**config.mk**
```make
export PLATFORM = ihp-sg13g2
export DESIGN_NAME = spi_slave_responder
export DESIGN_NICKNAME = d
export VERILOG_FILES = /design/src/rtl/spi_slave_responder.sv
export SDC_FILE = /design/constraint.sdc
export NUM_CORES = 1
export LEC_CHECK = 0
export BUFFER_PORTS_ARGS = -buffer_cell sg13g2_buf_2
export CORE_UTILIZATION = 56
export DETAILED_ROUTE_END_ITERATION = 12
export GPL_TIMING_DRIVEN = 1
export PLACE_DENSITY = 0.79
export SLEW_MARGIN = 20
export SYNTH_ARGS = -nofsm -noshare
export SYNTH_HDL_FRONTEND = slang
export SYNTH_SLANG_ARGS = --single-unit
```
**constraint.sdc**
```tcl
create_clock -name io_sys_clock -period 2.5 [get_ports io_sys_clock]
set_clock_uncertainty 0.1 [all_clocks]
set_input_delay 0.5 -clock io_sys_clock [delete_from_list [all_inputs] [get_ports io_sys_clock]]
set_output_delay 0.5 -clock io_sys_clock [all_outputs]
set_load 0.05 [all_outputs]
```
**src/rtl/spi_slave_responder.sv**
```systemverilog
// SPI mode-0 responder running entirely in the system clock domain; SPI pins are oversampled.
// Optional macro SPI_SLAVE_MISO_TRISTATE_EN adds io_spi_miso_writeEnable for a shared MISO line.
module spi_slave_responder #(
  parameter int                    DATA_WIDTH  = 8,
  parameter int                    SYNC_STAGES = 2,
  parameter logic [DATA_WIDTH-1:0] IDLE_WORD   = '1
) (
  input  logic                  io_sys_clock,
  input  logic                  io_sys_reset,
  input  logic                  io_spi_sclk,
  input  logic                  io_spi_ss,
  input  logic                  io_spi_mosi,
  output logic                  io_spi_miso,
  input  logic                  io_tx_valid,
  output logic                  io_tx_ready,
  input  logic [DATA_WIDTH-1:0] io_tx_payload,
  output logic                  io_rx_valid,
  output logic [DATA_WIDTH-1:0] io_rx_payload,
  output logic                  io_tx_underrun,
  output logic                  io_busy
`ifdef SPI_SLAVE_MISO_TRISTATE_EN
  ,
  output logic                  io_spi_miso_writeEnable
`endif
);

  localparam int CNT_W = (DATA_WIDTH > 2) ? $clog2(DATA_WIDTH) : 1;

  typedef enum logic {
    ST_IDLE,
    ST_SHIFT
  } state_t;

  state_t                  state_q, state_d;
  logic [SYNC_STAGES-1:0]  sclk_sync_q, sclk_sync_d;
  logic [SYNC_STAGES-1:0]  ss_sync_q, ss_sync_d;
  logic [SYNC_STAGES-1:0]  mosi_sync_q, mosi_sync_d;
  logic                    sclk_prev_q, sclk_prev_d;
  logic                    ss_prev_q, ss_prev_d;
  logic [CNT_W-1:0]        cnt_q, cnt_d;
  logic [DATA_WIDTH-1:0]   rx_shift_q, rx_shift_d;
  logic [DATA_WIDTH-1:0]   tx_shift_q, tx_shift_d;
  logic                    word_done_q, word_done_d;
  logic [DATA_WIDTH-1:0]   hold_q, hold_d;
  logic                    hold_full_q, hold_full_d;
  logic [DATA_WIDTH-1:0]   rx_payload_q, rx_payload_d;
  logic                    rx_valid_q, rx_valid_d;
  logic                    tx_underrun_q, tx_underrun_d;

  logic                    sclk_s, ss_s, mosi_s;
  logic                    sclk_rise, sclk_fall, ss_rise, ss_fall;
  logic                    load_word, tx_accept;
  logic [DATA_WIDTH-1:0]   rx_next;

  assign sclk_s    = sclk_sync_q[SYNC_STAGES-1];
  assign ss_s      = ss_sync_q[SYNC_STAGES-1];
  assign mosi_s    = mosi_sync_q[SYNC_STAGES-1];
  assign sclk_rise = sclk_s & ~sclk_prev_q;
  assign sclk_fall = ~sclk_s & sclk_prev_q;
  assign ss_rise   = ss_s & ~ss_prev_q;
  assign ss_fall   = ~ss_s & ss_prev_q;
  assign rx_next   = {rx_shift_q[DATA_WIDTH-2:0], mosi_s};
  assign tx_accept = io_tx_valid & ~hold_full_q;

  always_comb begin
    sclk_sync_d = {sclk_sync_q[SYNC_STAGES-2:0], io_spi_sclk};
    ss_sync_d   = {ss_sync_q[SYNC_STAGES-2:0], io_spi_ss};
    mosi_sync_d = {mosi_sync_q[SYNC_STAGES-2:0], io_spi_mosi};
    sclk_prev_d = sclk_s;
    ss_prev_d   = ss_s;
  end

  always_comb begin
    state_d       = state_q;
    cnt_d         = cnt_q;
    rx_shift_d    = rx_shift_q;
    tx_shift_d    = tx_shift_q;
    word_done_d   = word_done_q;
    hold_d        = hold_q;
    hold_full_d   = hold_full_q;
    rx_payload_d  = rx_payload_q;
    rx_valid_d    = 1'b0;
    tx_underrun_d = 1'b0;
    load_word     = 1'b0;

    case (state_q)
      ST_IDLE: begin
        cnt_d       = '0;
        rx_shift_d  = '0;
        word_done_d = 1'b0;
        if (ss_fall) begin
          load_word = 1'b1;
          state_d   = ST_SHIFT;
        end
      end
      ST_SHIFT: begin
        // ss release outranks any sclk edge seen in the same cycle; a partial word is dropped
        if (ss_rise) begin
          state_d     = ST_IDLE;
          cnt_d       = '0;
          word_done_d = 1'b0;
        end else if (sclk_rise) begin
          rx_shift_d = rx_next;
          if (cnt_q == CNT_W'(DATA_WIDTH - 1)) begin
            cnt_d        = '0;
            word_done_d  = 1'b1;
            rx_payload_d = rx_next;
            rx_valid_d   = 1'b1;
          end else begin
            cnt_d = cnt_q + CNT_W'(1);
          end
        end else if (sclk_fall) begin
          if (word_done_q) begin
            load_word   = 1'b1;
            word_done_d = 1'b0;
          end else begin
            tx_shift_d = {tx_shift_q[DATA_WIDTH-2:0], 1'b0};
          end
        end
      end
      default: state_d = ST_IDLE;
    endcase

    if (load_word) begin
      if (hold_full_q) begin
        tx_shift_d  = hold_q;
        hold_full_d = 1'b0;
      end else begin
        tx_shift_d    = IDLE_WORD;
        tx_underrun_d = 1'b1;
      end
    end

    // ready comes from the pre-consume state, so a consume cycle never also accepts
    if (tx_accept) begin
      hold_full_d = 1'b1;
      hold_d      = io_tx_payload;
    end
  end

  always_ff @(posedge io_sys_clock) begin
    if (io_sys_reset) begin
      state_q       <= ST_IDLE;
      sclk_sync_q   <= '0;
      // ss chain resets to the deasserted level so the block starts idle and not busy
      ss_sync_q     <= '1;
      mosi_sync_q   <= '0;
      sclk_prev_q   <= 1'b0;
      ss_prev_q     <= 1'b1;
      cnt_q         <= '0;
      rx_shift_q    <= '0;
      tx_shift_q    <= '0;
      word_done_q   <= 1'b0;
      hold_q        <= '0;
      hold_full_q   <= 1'b0;
      rx_payload_q  <= '0;
      rx_valid_q    <= 1'b0;
      tx_underrun_q <= 1'b0;
    end else begin
      state_q       <= state_d;
      sclk_sync_q   <= sclk_sync_d;
      ss_sync_q     <= ss_sync_d;
      mosi_sync_q   <= mosi_sync_d;
      sclk_prev_q   <= sclk_prev_d;
      ss_prev_q     <= ss_prev_d;
      cnt_q         <= cnt_d;
      rx_shift_q    <= rx_shift_d;
      tx_shift_q    <= tx_shift_d;
      word_done_q   <= word_done_d;
      hold_q        <= hold_d;
      hold_full_q   <= hold_full_d;
      rx_payload_q  <= rx_payload_d;
      rx_valid_q    <= rx_valid_d;
      tx_underrun_q <= tx_underrun_d;
    end
  end

  assign io_spi_miso    = (state_q == ST_SHIFT) ? tx_shift_q[DATA_WIDTH-1] : 1'b1;
  assign io_tx_ready    = ~hold_full_q;
  assign io_rx_valid    = rx_valid_q;
  assign io_rx_payload  = rx_payload_q;
  assign io_tx_underrun = tx_underrun_q;
  assign io_busy        = ~ss_s;

`ifdef SPI_SLAVE_MISO_TRISTATE_EN
  assign io_spi_miso_writeEnable = (state_q == ST_SHIFT);
`endif

endmodule
```
Word level (Yosys, flattened, before mapping)
Index checks and enable logic that the tools add are counted.
{ "classes": {"add_sub_neg": 1, "n_eq_ne": 9, "mux": 32, "n_bitwise": 14, "n_reduce_logical": 9} }
{ "op_table": {"columns": ["cell", "count"], "rows": [
  ["$mux W8", 7],
  ["$mux W1", 15],
  ["$mux W7", 2],
  ["$pmux W7 S2", 1],
  ["$mux W3", 3],
  ["$not A1 Y1", 9],
  ["$ne A2 B1 Y1 const B", 4],
  ["$pmux W1 S2", 3],
  ["$pmux W3 S2", 1],
  ["$reduce_bool A2 Y1", 3],
  ["$and A1 B1 Y1", 5],
  ["$reduce_and A5 Y1", 1],
  ["$ne A4 B1 Y1 const B", 1],
  ["$ne A4 B2 Y1 const B", 1],
  ["$reduce_and A2 Y1", 2],
  ["$reduce_and A4 Y1", 1],
  ["$reduce_or A4 Y1", 1],
  ["$add A3 B1 Y3 const B", 1],
  ["$eq A3 B3 Y1 const B", 1],
  ["$ne A3 B1 Y1 const B", 1],
  ["$ne A2 B2 Y1 const B", 1],
  ["$reduce_or A2 Y1", 1]
]} }
{ "totals": {"ff_bits": 47, "in_bits": 14, "out_inout_bits": 13, "wordCells": 80} }

Depth between registers and ports, before layout
Gate-level depths: netlist of run 1.
{ "depth": {"ltp_word": 8, "ltp_mapped": 6, "mapped_depth_nobuf": 4} }

Worst setup path before layout of run 1
Ideal clock, no wire load.
{ "synth_path": {"path_kind": "input to register", "startpoint": "in io_sys_reset", "endpoint": "reg tx_shift_q[6]", "setup_ns": 0.117, "arrival_ns": 0.978, "required_time_ns": 2.283, "setup_slack_ns": 1.305, "cell_stages": 5, "path_buffers": 2, "path_cell_list": "inv_1 -> buf_1 -> and3_1 -> buf_2 -> a21o_1"} }
{ "synth_rtl": {"columns": ["item", "line_no", "rtl"], "rows": [
  ["from (decl)", "9", "input logic io_sys_reset,"],
  ["to (signal assigned)", "168", "tx_shift_q <= tx_shift_d;"],
  ["to (decl)", "42", "logic [DATA_WIDTH-1:0] tx_shift_q, tx_shift_d;"]
]} }

Final worst setup path of run 1
{ "layout_path": {"startpoint": "reg sclk_sync_q[1]", "endpoint": "reg rx_payload_q[2], in the netlist io_rx_payload[2]"} }
{ "layout_via": {"elab_chain_cells": 2} }
{ "layout_rtl": {"columns": ["item", "line_no", "rtl"], "rows": [
  ["from (decl)", "35", "logic [SYNC_STAGES-1:0] sclk_sync_q, sclk_sync_d;"],
  ["from (signal assigned)", "161", "sclk_sync_q <= sclk_sync_d;"],
  ["$and A1 B1 Y1", "58", "assign sclk_rise = sclk_s & ~sclk_prev_q;"],
  ["$reduce_and A4 Y1 (no source line)", null, null],
  ["to (signal assigned)", "172", "rx_payload_q <= rx_payload_d;"],
  ["to (decl)", "46", "logic [DATA_WIDTH-1:0] rx_payload_q, rx_payload_d;"]
]} }
Every way passes these cells.
A chain may end at the register's enable or synchronous reset.

==> metrics.txt, run 1 <==
worst ir drop on vdd 2.20 mV; largest family of logic cells by synthesized area simple AND/OR/NAND/NOR gates; hold_buf cts 0; largest net degree at the start of global routing 9; simple-gate share of the synthesized area 23.4%; Worst-path clk slew 0.04 ns; clock sink total 47; Vias/cell 5.56; Post-Syn Area 4030 µm²; Worst Path Arrival 1.45 ns; PortBufs 26; Netlist cell types 27; fillers 338; Residual DRC 0; Tcrit/Tclk final 57.8%; Avg Cell Area, Syn 18.1 µm²; Longest Clk Path Bufs 2; length of the first detailed-routing pass in iterations 4; mux share of post-synthesis cell area 4.06%; DRT iter0 DRCs 65; sequential area share after synthesis 57.2%; number of synthesized register bits 47; WP data required 2.51 ns; CP top delay family simple AND/OR/NAND/NOR gates; post-detailed-routing wire length 6180 µm; Slew @ Worst Pin 0.311 ns; chip height 120 µm; crit path kind reg2reg; Initial Util 57.3%; dpl cell area 4580 µm²; CTS tree built; Final GP Congestion 0.471; XOR/XNOR Fraction of Synth Area 1.08%; Final setup viols 0; DR vias 1,702; die area 14,300 µm²; PostCTS Resize Cnt 0; first-pass GRT wire length 10,300 µm; yosys warns 1; Area contributors post-synth dfrbpq_1, nand2_1, mux2_1; fmax 692 MHz; Yosys top cell by area dfrbpq_1; Max-Slew Margin vs Limit 87.6%; most frequent cells in the layout dfrbpq_1, tiehi, buf_2, nand2_1, nor2_1; count of final hold-check violations 0; GRT Overall Usage 6.52%; compound-gate portion of the synthesized area 10.2%; CP Cell Sequence nor2b_2 > nand4_1 > buf_1 > mux2_1 > and2_1; CTS buffer count 9; Final Max Slew Viols 0; Worst setup SP type flop; top cell type's share of synthesized area 57.2%; setup TNS 0 ns; Setup crit end kind flop; core area 7030 µm²; pins over their fanout limit 0; layout cell share with drive strength beyond 1 12.4%; Final nets 321; Worst Setup SP sclk_sync_q[1]; RR Startpoint sclk_sync_q[1]; status complete, no violations; Gate Count Post-Synth 222; slowest stage delay, CP 0.30 ns; Skew-Pair Late Insertion Delay 0.23 ns; post-CTS setup buffer count 0; CP bufs+invs 1; n_taps 0; initial antenna violation count 0; Metal2 WL 3230 µm; root buffer cell buf_4; Diodes inserted 0; area growth from synthesis to final layout 17.0%; H-tree depth 3; DR WL Metal4 108 µm; Tmin final 1.45 ns; DR WL/cell 20.2 µm; post-DP HPWL 4760 µm; I/O pins 27; total grt overflow 0; hold path startpoint mosi_sync_q[0]; slowest stage cell, crit path nand4_1; Die W 120 µm; final instance area 4710 µm²; crit path max fanout 7; P_leak 166 nW; number of global-route vias before repair 1,810; HP Class reg2reg; pwr dens 301 nW/µm²; max-cap viol count 0; RSZ-0062 raised after global routing no; # rows 22; post-route ant nets 0; predominant post-synthesis flop cell dfrbpq_1; Metal3 Wirelength 2850 µm
==> sequential cells by signal, summed over array words and instances (netlist names) <==
signal	count
ss_sync_q	2
rx_shift_q	7
hold_q	8
cnt_q	3
sclk_prev_q	1
tx_shift_q	8
hold_full_q	1
io_rx_payload	8
word_done_q	1
sclk_sync_q	2
ss_prev_q	1
mosi_sync_q	2
io_rx_valid	1
state_q	1
io_tx_underrun	1
==> worst paths after layout <==
path / depth (start not counted) / slack [ns] / to
worst max-delay path: 5 / 1.05 / io_rx_payload[2]
worst min-delay path: 1 / 0.16 / mosi_sync_q[1]
worst max register to register: 5 / 1.05 / io_rx_payload[2]
worst min register to register: 1 / 0.16 / mosi_sync_q[1]
==> synth_stat cells, drive strengths merged, types with 3 or more instances <==
| library cell | n |
|---|---|
| dfrbpq | 47 |
| nand2 | 25 |
| nor2 | 22 |
| a21oi | 12 |
| buf | 12 |
| nor2b | 11 |
| nand2b | 10 |
| and2 | 9 |
| mux2 | 9 |
| or2 | 9 |
| a21o | 8 |
| a221oi | 8 |
| nand4 | 8 |
| a22oi | 7 |
| nor4 | 7 |
| inv | 6 |
| and3 | 3 |
| nand3 | 3 |
==> area by class of cell <==
| cell class | instances | area [µm²] | share of cell area (%) |
|---|---|---|---|
| timing repair buffer | 40 | 337 | 7.16 |
| multi-input combinational | 156 | 1560 | 33.2 |
| tie | 47 | 341 | 7.24 |
| sequential | 47 | 2300 | 48.9 |
| inverter | 6 | 32.7 | 0.693 |
| clock buffer | 9 | 131 | 2.77 |
| clock inverter | 1 | 5.44 | 0.116 |
==> worst register-to-register path: stages, from the launching register on <==
cell and delay [ns]:
dfrbpq_1 0.22, nor2b_2 0.18, nand4_1 0.30, buf_1 0.25, mux2_1 0.18, and2_1 0.09
==> power breakdown <==
part,switching (mW),total [mW],internal (mW)
clock network,0.155,0.289,0.133
logic,0.0538,0.0859,0.0322
registers,0.00948,1.05,1.04
==> cell families (layout without fill, tap and decap cells) <==
kind of cell / Yosys count / in the layout
multiplexers: 9 / 9
AND/OR/NAND/NOR: 108 / 108
XOR/XNOR: 3 / 3
AO/OA/AOI/OAI: 36 / 36
buffers and inverters: 18 / 56
flip-flops: 47 / 47
other: 1 / 47
==> metal layers <==
layer / vias up / part of all wire (%) / track usage [%]
Metal1: 923 / - / -
Metal2: 756 / 52 / 16.5
Metal3: 23 / 46 / 10.3
Metal4: 0 / 1.7 / 0
Metal5: - / 0 / 0
==> per-stage QoR <==
step | setup slack [ns] | util, % | power (mW) | hold slack [ns] | instances
after global routing | 0.950 | 67.1 | 1.47 | 0.167 | 306
after CTS | 1.06 | 67.1 | 1.43 | 0.163 | 306
after detailed placement | 0.905 | 65.1 | 1.14 | 0.151 | 296
after floorplan | 1.30 | - | 1.12 | 0.146 | 268
final | 1.05 | 67.1 | 1.42 | 0.163 | 306
after global placement | 0.932 | 65.1 | 1.14 | 0.155 | 296
Note: power is estimated with default switching activity, not from simulation.
==> run 2: changes to the inputs <==
--- a/config.mk
+++ b/config.mk
@@ -6,10 +6,10 @@
 export NUM_CORES = 1
 export LEC_CHECK = 0
 export BUFFER_PORTS_ARGS = -buffer_cell sg13g2_buf_2
-export CORE_UTILIZATION = 56
+export CORE_UTILIZATION = 52
 export DETAILED_ROUTE_END_ITERATION = 12
 export GPL_TIMING_DRIVEN = 1
-export PLACE_DENSITY = 0.79
+export PLACE_DENSITY = 0.77
 export SLEW_MARGIN = 20
 export SYNTH_ARGS = -nofsm -noshare
 export SYNTH_HDL_FRONTEND = slang
==> constraint.sdc (replaced) <==
create_clock -name io_sys_clock -period 1.23 [get_ports io_sys_clock]
set_clock_uncertainty 0.1 [all_clocks]
set_input_delay 0.246 -clock io_sys_clock [delete_from_list [all_inputs] [get_ports io_sys_clock]]
set_output_delay 0.246 -clock io_sys_clock [all_outputs]
set_load 0.05 [all_outputs]
==> metrics.txt, run 2 (synthesis results as in run 1) <==
chip height 123 µm (was 120 µm); DR WL/cell 20.1 µm (was 20.2 µm); layout cell share with drive strength beyond 1 13.6% (was 12.4%); WP data required 0.88 ns (was 2.51 ns); Max-Slew Margin vs Limit 87.3% (was 87.6%); initial antenna violation count 0 (unchanged); area growth from synthesis to final layout 18.0% (was 17.0%); # rows 22 (unchanged); length of the first detailed-routing pass in iterations 4 (unchanged); Final Max Slew Viols 0 (unchanged); crit path kind reg2out (was reg2reg); Vias/cell 5.49 (was 5.56); pins over their fanout limit 0 (unchanged); post-route ant nets 0 (unchanged); I/O pins 27 (unchanged); Final setup viols 0 (unchanged); H-tree depth 3 (unchanged); CTS tree built (unchanged); Longest Clk Path Bufs 2 (unchanged); RSZ-0062 raised after global routing no (unchanged); worst ir drop on vdd 6.27 mV (was 2.20 mV); Worst Path Arrival 0.80 ns (was 1.45 ns); dpl cell area 4600 µm² (was 4580 µm²); post-detailed-routing wire length 6230 µm (was 6180 µm); Tmin final 1.15 ns; hold_buf cts 0 (unchanged); clock sink total 47 (unchanged); Die W 123 µm (was 120 µm); Residual DRC 0 (unchanged); max-cap viol count 0 (unchanged); slowest stage cell, crit path dfrbpq_1 (was nand4_1); slowest stage delay, CP 0.26 ns (was 0.30 ns); fillers 358 (was 338); Worst setup SP type flop (unchanged); largest net degree at the start of global routing 9 (unchanged); Worst-path clk slew 0.05 ns (was 0.04 ns); CTS buffer count 9 (unchanged); post-DP HPWL 4740 µm (was 4760 µm); Final GP Congestion 0.467 (was 0.471); first-pass GRT wire length 10,400 µm (was 10,300 µm); number of global-route vias before repair 1,838 (was 1,810); pwr dens 611 nW/µm² (was 301 nW/µm²); DRT iter0 DRCs 90 (was 65); Setup crit end kind primary output (was flop); core area 7260 µm² (was 7030 µm²); root buffer cell buf_4 (unchanged); Slew @ Worst Pin 0.317 ns (was 0.311 ns); n_taps 0 (unchanged); HP Class in2reg (was reg2reg); Skew-Pair Late Insertion Delay 0.24 ns (was 0.23 ns); final instance area 4750 µm² (was 4710 µm²); most frequent cells in the layout dfrbpq_1, tiehi, buf_2, nand2_1, nor2_1 (unchanged); fmax 869 MHz; die area 15,100 µm² (was 14,300 µm²); P_leak 178 nW (was 166 nW); PortBufs 26 (unchanged); CP Cell Sequence buf_1 > nand2b_1 > buf_2 (was nor2b_2 > nand4_1 > buf_1 > mux2_1 > and2_1); crit path max fanout 8 (was 7); status complete, no violations (unchanged); Final nets 324 (was 321); Initial Util 55.4% (was 57.3%); GRT Overall Usage 6.07% (was 6.52%); total grt overflow 0 (unchanged); DR vias 1,695 (was 1,702); setup TNS 0 ns (unchanged); Tcrit/Tclk final 93.5%; Diodes inserted 0 (unchanged); count of final hold-check violations 0 (unchanged)
-- run 2: changes by cell type in the layout (fill, tap and decap cells not counted), sizes merged --
cell and change:
buf +3
-- run 2: cell type report --
| class | count | area, µm² | area share [%] |
|---|---|---|---|
| Clock buffer | 9 | 131 | 2.75 |
| Inverter | 6 | 32.7 | 0.688 |
| Tie cell | 47 | 341 | 7.18 |
| Clock inverter | 1 | 5.44 | 0.115 |
| Sequential cell | 47 | 2300 | 48.5 |
| Multi-Input combinational cell | 156 | 1570 | 33.0 |
| Timing Repair Buffer | 43 | 370 | 7.79 |
-- run 2: critical path: cells and delay by family, from the launching register on --
kind / cells / cell delay, ns
simple gates: 1 / 0.06
buf+inv: 2 / 0.26
flops: 1 / 0.26
-- run 2: final timing paths --
path / cells past startpoint / from / endpoint / slack, ns
hold reg to reg: 1 / sclk_sync_q[0] / sclk_sync_q[1] / 0.16
setup reg to reg: 4 / state_q / tx_shift_q[6] / 0.09
setup / recovery: 3 / state_q / io_spi_miso / 0.08
hold / removal: 2 / io_spi_mosi / mosi_sync_q[0] / 0.06
-- run 2: per-stage QoR --
stage                     setup WS (ns)  util [%]  std cells  power, mW  hold slack, ns
after global routing           0.000615      65.4        309       3.00          0.0354
after detailed placement         0.0577      63.3        299       2.32           0.151
after global placement           0.0909      63.3        299       2.32           0.148
after floorplan                   0.190         -        268       2.27           0.146
after CTS                        0.0252      65.2        309       2.91          0.0544
final                            0.0795      65.4        309       2.90          0.0608
-- run 2: layer usage --
layer	vias up	share of wire (%)	wire, µm	global-route usage, %
Metal1	927	-	-	-
Metal5	-	0	0	0
Metal4	0	1.2	76	0
Metal2	748	52	3250	14.6
Metal3	20	47	2900	10.2
-- run 2: what timing repair did --
item                                   4_1_cts  5_1_grt
endpoints found under the hold margin        0        0
resized for setup                            0        4
setup endpoints to repair                    0       14
setup buffers                                0        0
-- run 2: power by group --
part | switching, mW | internal (mW)
registers | 0.0184 | 2.11
clock network | 0.332 | 0.271
logic | 0.108 | 0.0667
total | 0.458 | 2.44
==> run 3: changes to the inputs <==
--- a/config.mk
+++ b/config.mk
@@ -6,6 +6,7 @@
 export NUM_CORES = 1
 export LEC_CHECK = 0
 export BUFFER_PORTS_ARGS = -buffer_cell sg13g2_buf_2
+export CORE_ASPECT_RATIO = 2
 export CORE_UTILIZATION = 52
 export DETAILED_ROUTE_END_ITERATION = 12
 export GPL_TIMING_DRIVEN = 1
==> metrics.txt, run 3 (synthesis results as in run 1) <==
Worst-path clk slew 0.05 ns (about the same); HP Class in2reg (unchanged); die area 15,500 µm² (was 15,100 µm²); Final nets 325 (was 324); gr busiest metal Metal2 (unchanged); P_leak 187 nW (was 178 nW); RR Startpoint sclk_prev_q (was state_q); core area 7490 µm² (was 7260 µm²); RSZ-0062 raised after global routing no (unchanged); Diodes inserted 0 (unchanged); Final GP Congestion 0.468 (was 0.467); Max-Slew Margin vs Limit 91.4% (was 87.3%); hold_ws 0.0656 ns (was 0.0608 ns); worst reg2reg path depth 5 (was 4); CTS tree built (unchanged); post-detailed-routing wire length 6930 µm (was 6230 µm); worst hold path depth 2 (unchanged); switch share 15.8% (about the same); crit path max fanout 8 (unchanged); Vias/cell 5.65 (was 5.49); worst ir drop on vdd 4.98 mV (was 6.27 mV); Setup crit end kind flop (was primary output); total grt overflow 0 (unchanged); status complete, no violations (unchanged); chip height 159 µm (was 123 µm); Longest Clk Path Bufs 2 (unchanged); Worst Path Arrival 1.19 ns (was 0.80 ns); PortBufs 26 (unchanged); Slew @ Worst Pin 0.216 ns (was 0.317 ns); fmax 850 MHz (was 869 MHz); Residual DRC 0 (unchanged); Metal3 GRT Util 7.69% (was 10.2%); n_taps 0 (unchanged); I/O pins 27 (unchanged); root buffer cell buf_4 (unchanged); DR WL/cell 22.4 µm (was 20.1 µm); Die W 97.2 µm (was 123 µm); largest net degree at the start of global routing 9 (unchanged); max-cap viol count 0 (unchanged); Flop pwr share 73.2% (about the same); clock sink total 47 (unchanged); post-route ant nets 0 (unchanged); most frequent cells in the layout tiehi, dfrbpq_1, buf_2, nand2_1, nor2_1 (was dfrbpq_1, tiehi, buf_2, nand2_1, nor2_1); hold path startpoint io_spi_sclk (was io_spi_mosi); P_int 2.45 mW (was 2.44 mW); Worst Setup SP sclk_prev_q (was state_q); CTS buffer count 9 (unchanged); # rows 32 (was 22); pins over their fanout limit 0 (unchanged); Metal4 GRT Util 0.711% (was 0%); Final setup viols 0 (unchanged); initial antenna violation count 0 (unchanged); number of global-route vias before repair 1,764 (was 1,838); count of final hold-check violations 0 (unchanged); first-pass GRT wire length 11,000 µm (was 10,400 µm); Metal2 global-route usage 20.2% (was 14.6%); Logic pwr share 6.4% (was 6.0%); hold_buf cts 0 (unchanged); length of the first detailed-routing pass in iterations 4 (unchanged); Final Max Slew Viols 0 (unchanged); DR vias 1,750 (was 1,695); pwr dens 609 nW/µm² (was 611 nW/µm²); DRT iter0 DRCs 141 (was 90); WP data required 1.24 ns (was 0.88 ns); Psw 0.458 mW (about the same); Pwr Total 2.91 mW (was 2.90 mW); H-tree depth 3 (unchanged); final core utilization 63.8% (was 65.4%); Tcrit/Tclk final 95.7% (was 93.5%); crit path kind reg2reg (was reg2out); Tmin final 1.18 ns (was 1.15 ns); GRT Overall Usage 6.75% (was 6.07%); post-DP HPWL 5550 µm (was 4740 µm); clock share of power 20.5% (was 20.8%); layout cell share with drive strength beyond 1 15.5% (was 13.6%); Initial Util 53.8% (was 55.4%); area growth from synthesis to final layout 18.6% (was 18.0%); Skew-Pair Late Insertion Delay 0.23 ns (was 0.24 ns); commonest non-fill, non-tap cell in the layout tiehi; Worst setup SP type flop (unchanged)
[run 3: cell types whose count changed in the layout (fill, tap and decap cells not counted), moves of 2 or more]
| cell | delta |
|---|---|
| buf_2 | +2 |
| dfrbpq_1 | -2 |
| buf_1 | -2 |
| dfrbpq_2 | +2 |
[run 3: final cells by class]
class	count	area, µm²
Tie cell	47	341
Timing Repair Buffer	44	388
Sequential cell	47	2310
Clock inverter	1	5.44
Fill cell	393	2710
Multi-Input combinational cell	156	1570
Inverter	6	32.7
Clock buffer	9	131
[run 3: power by group through the flow]
stage          clock [mW]  sequential (mW)  combinational [mW]
2_1_floorplan           0             2.14               0.129
3_3_place_gp            0             2.15               0.179
3_5_place_dp            0             2.15               0.179
4_1_cts             0.613             2.13               0.180
5_1_grt             0.670             2.13               0.209
6_report            0.595             2.13               0.186
[run 3: per-layer routing]
| metal | vias to the layer above | wire length (µm) |
|---|---|---|
| Metal1 | 936 | - |
| Metal2 | 750 | 4240 |
| Metal3 | 64 | 2230 |
| Metal4 | 0 | 468 |
| Metal5 | - | 0 |
[run 3: critical path: stages, from the launching register on]
cell      delay (ns)
dfrbpq_1        0.21
nor2b_2         0.12
buf_1           0.17
nand4_1         0.20
a221oi_1        0.17
a21o_1          0.10
[run 3: per-stage QoR]
step | setup slack (ns) | TNS (ns) | std cells | cell area, µm²
3_5_place_dp | -0.0166 | -0.0166 | 299 | 4600
2_1_floorplan | 0.190 | 0 | 268 | 4360
4_1_cts | 0.0158 | 0 | 309 | 4740
6_report | 0.0531 | 0 | 310 | 4780
5_1_grt | 0.00754 | 0 | 310 | 4780
3_3_place_gp | 0.0351 | 0 | 299 | 4600
[run 3: path summary, 6_finish.rpt]
| path | end | slack (ns) |
|---|---|---|
| max reg2reg | tx_shift_q[4] | 0.05 |
| min reg2reg | mosi_sync_q[1] | 0.16 |
| min | sclk_sync_q[0] | 0.07 |
| max | tx_shift_q[4] | 0.05 |
[run 3: what timing repair did]
item | CTS | global route
setup buffers | 0 | 1
gates resized for setup | 0 | 9
endpoints found under the setup margin | 0 | 17
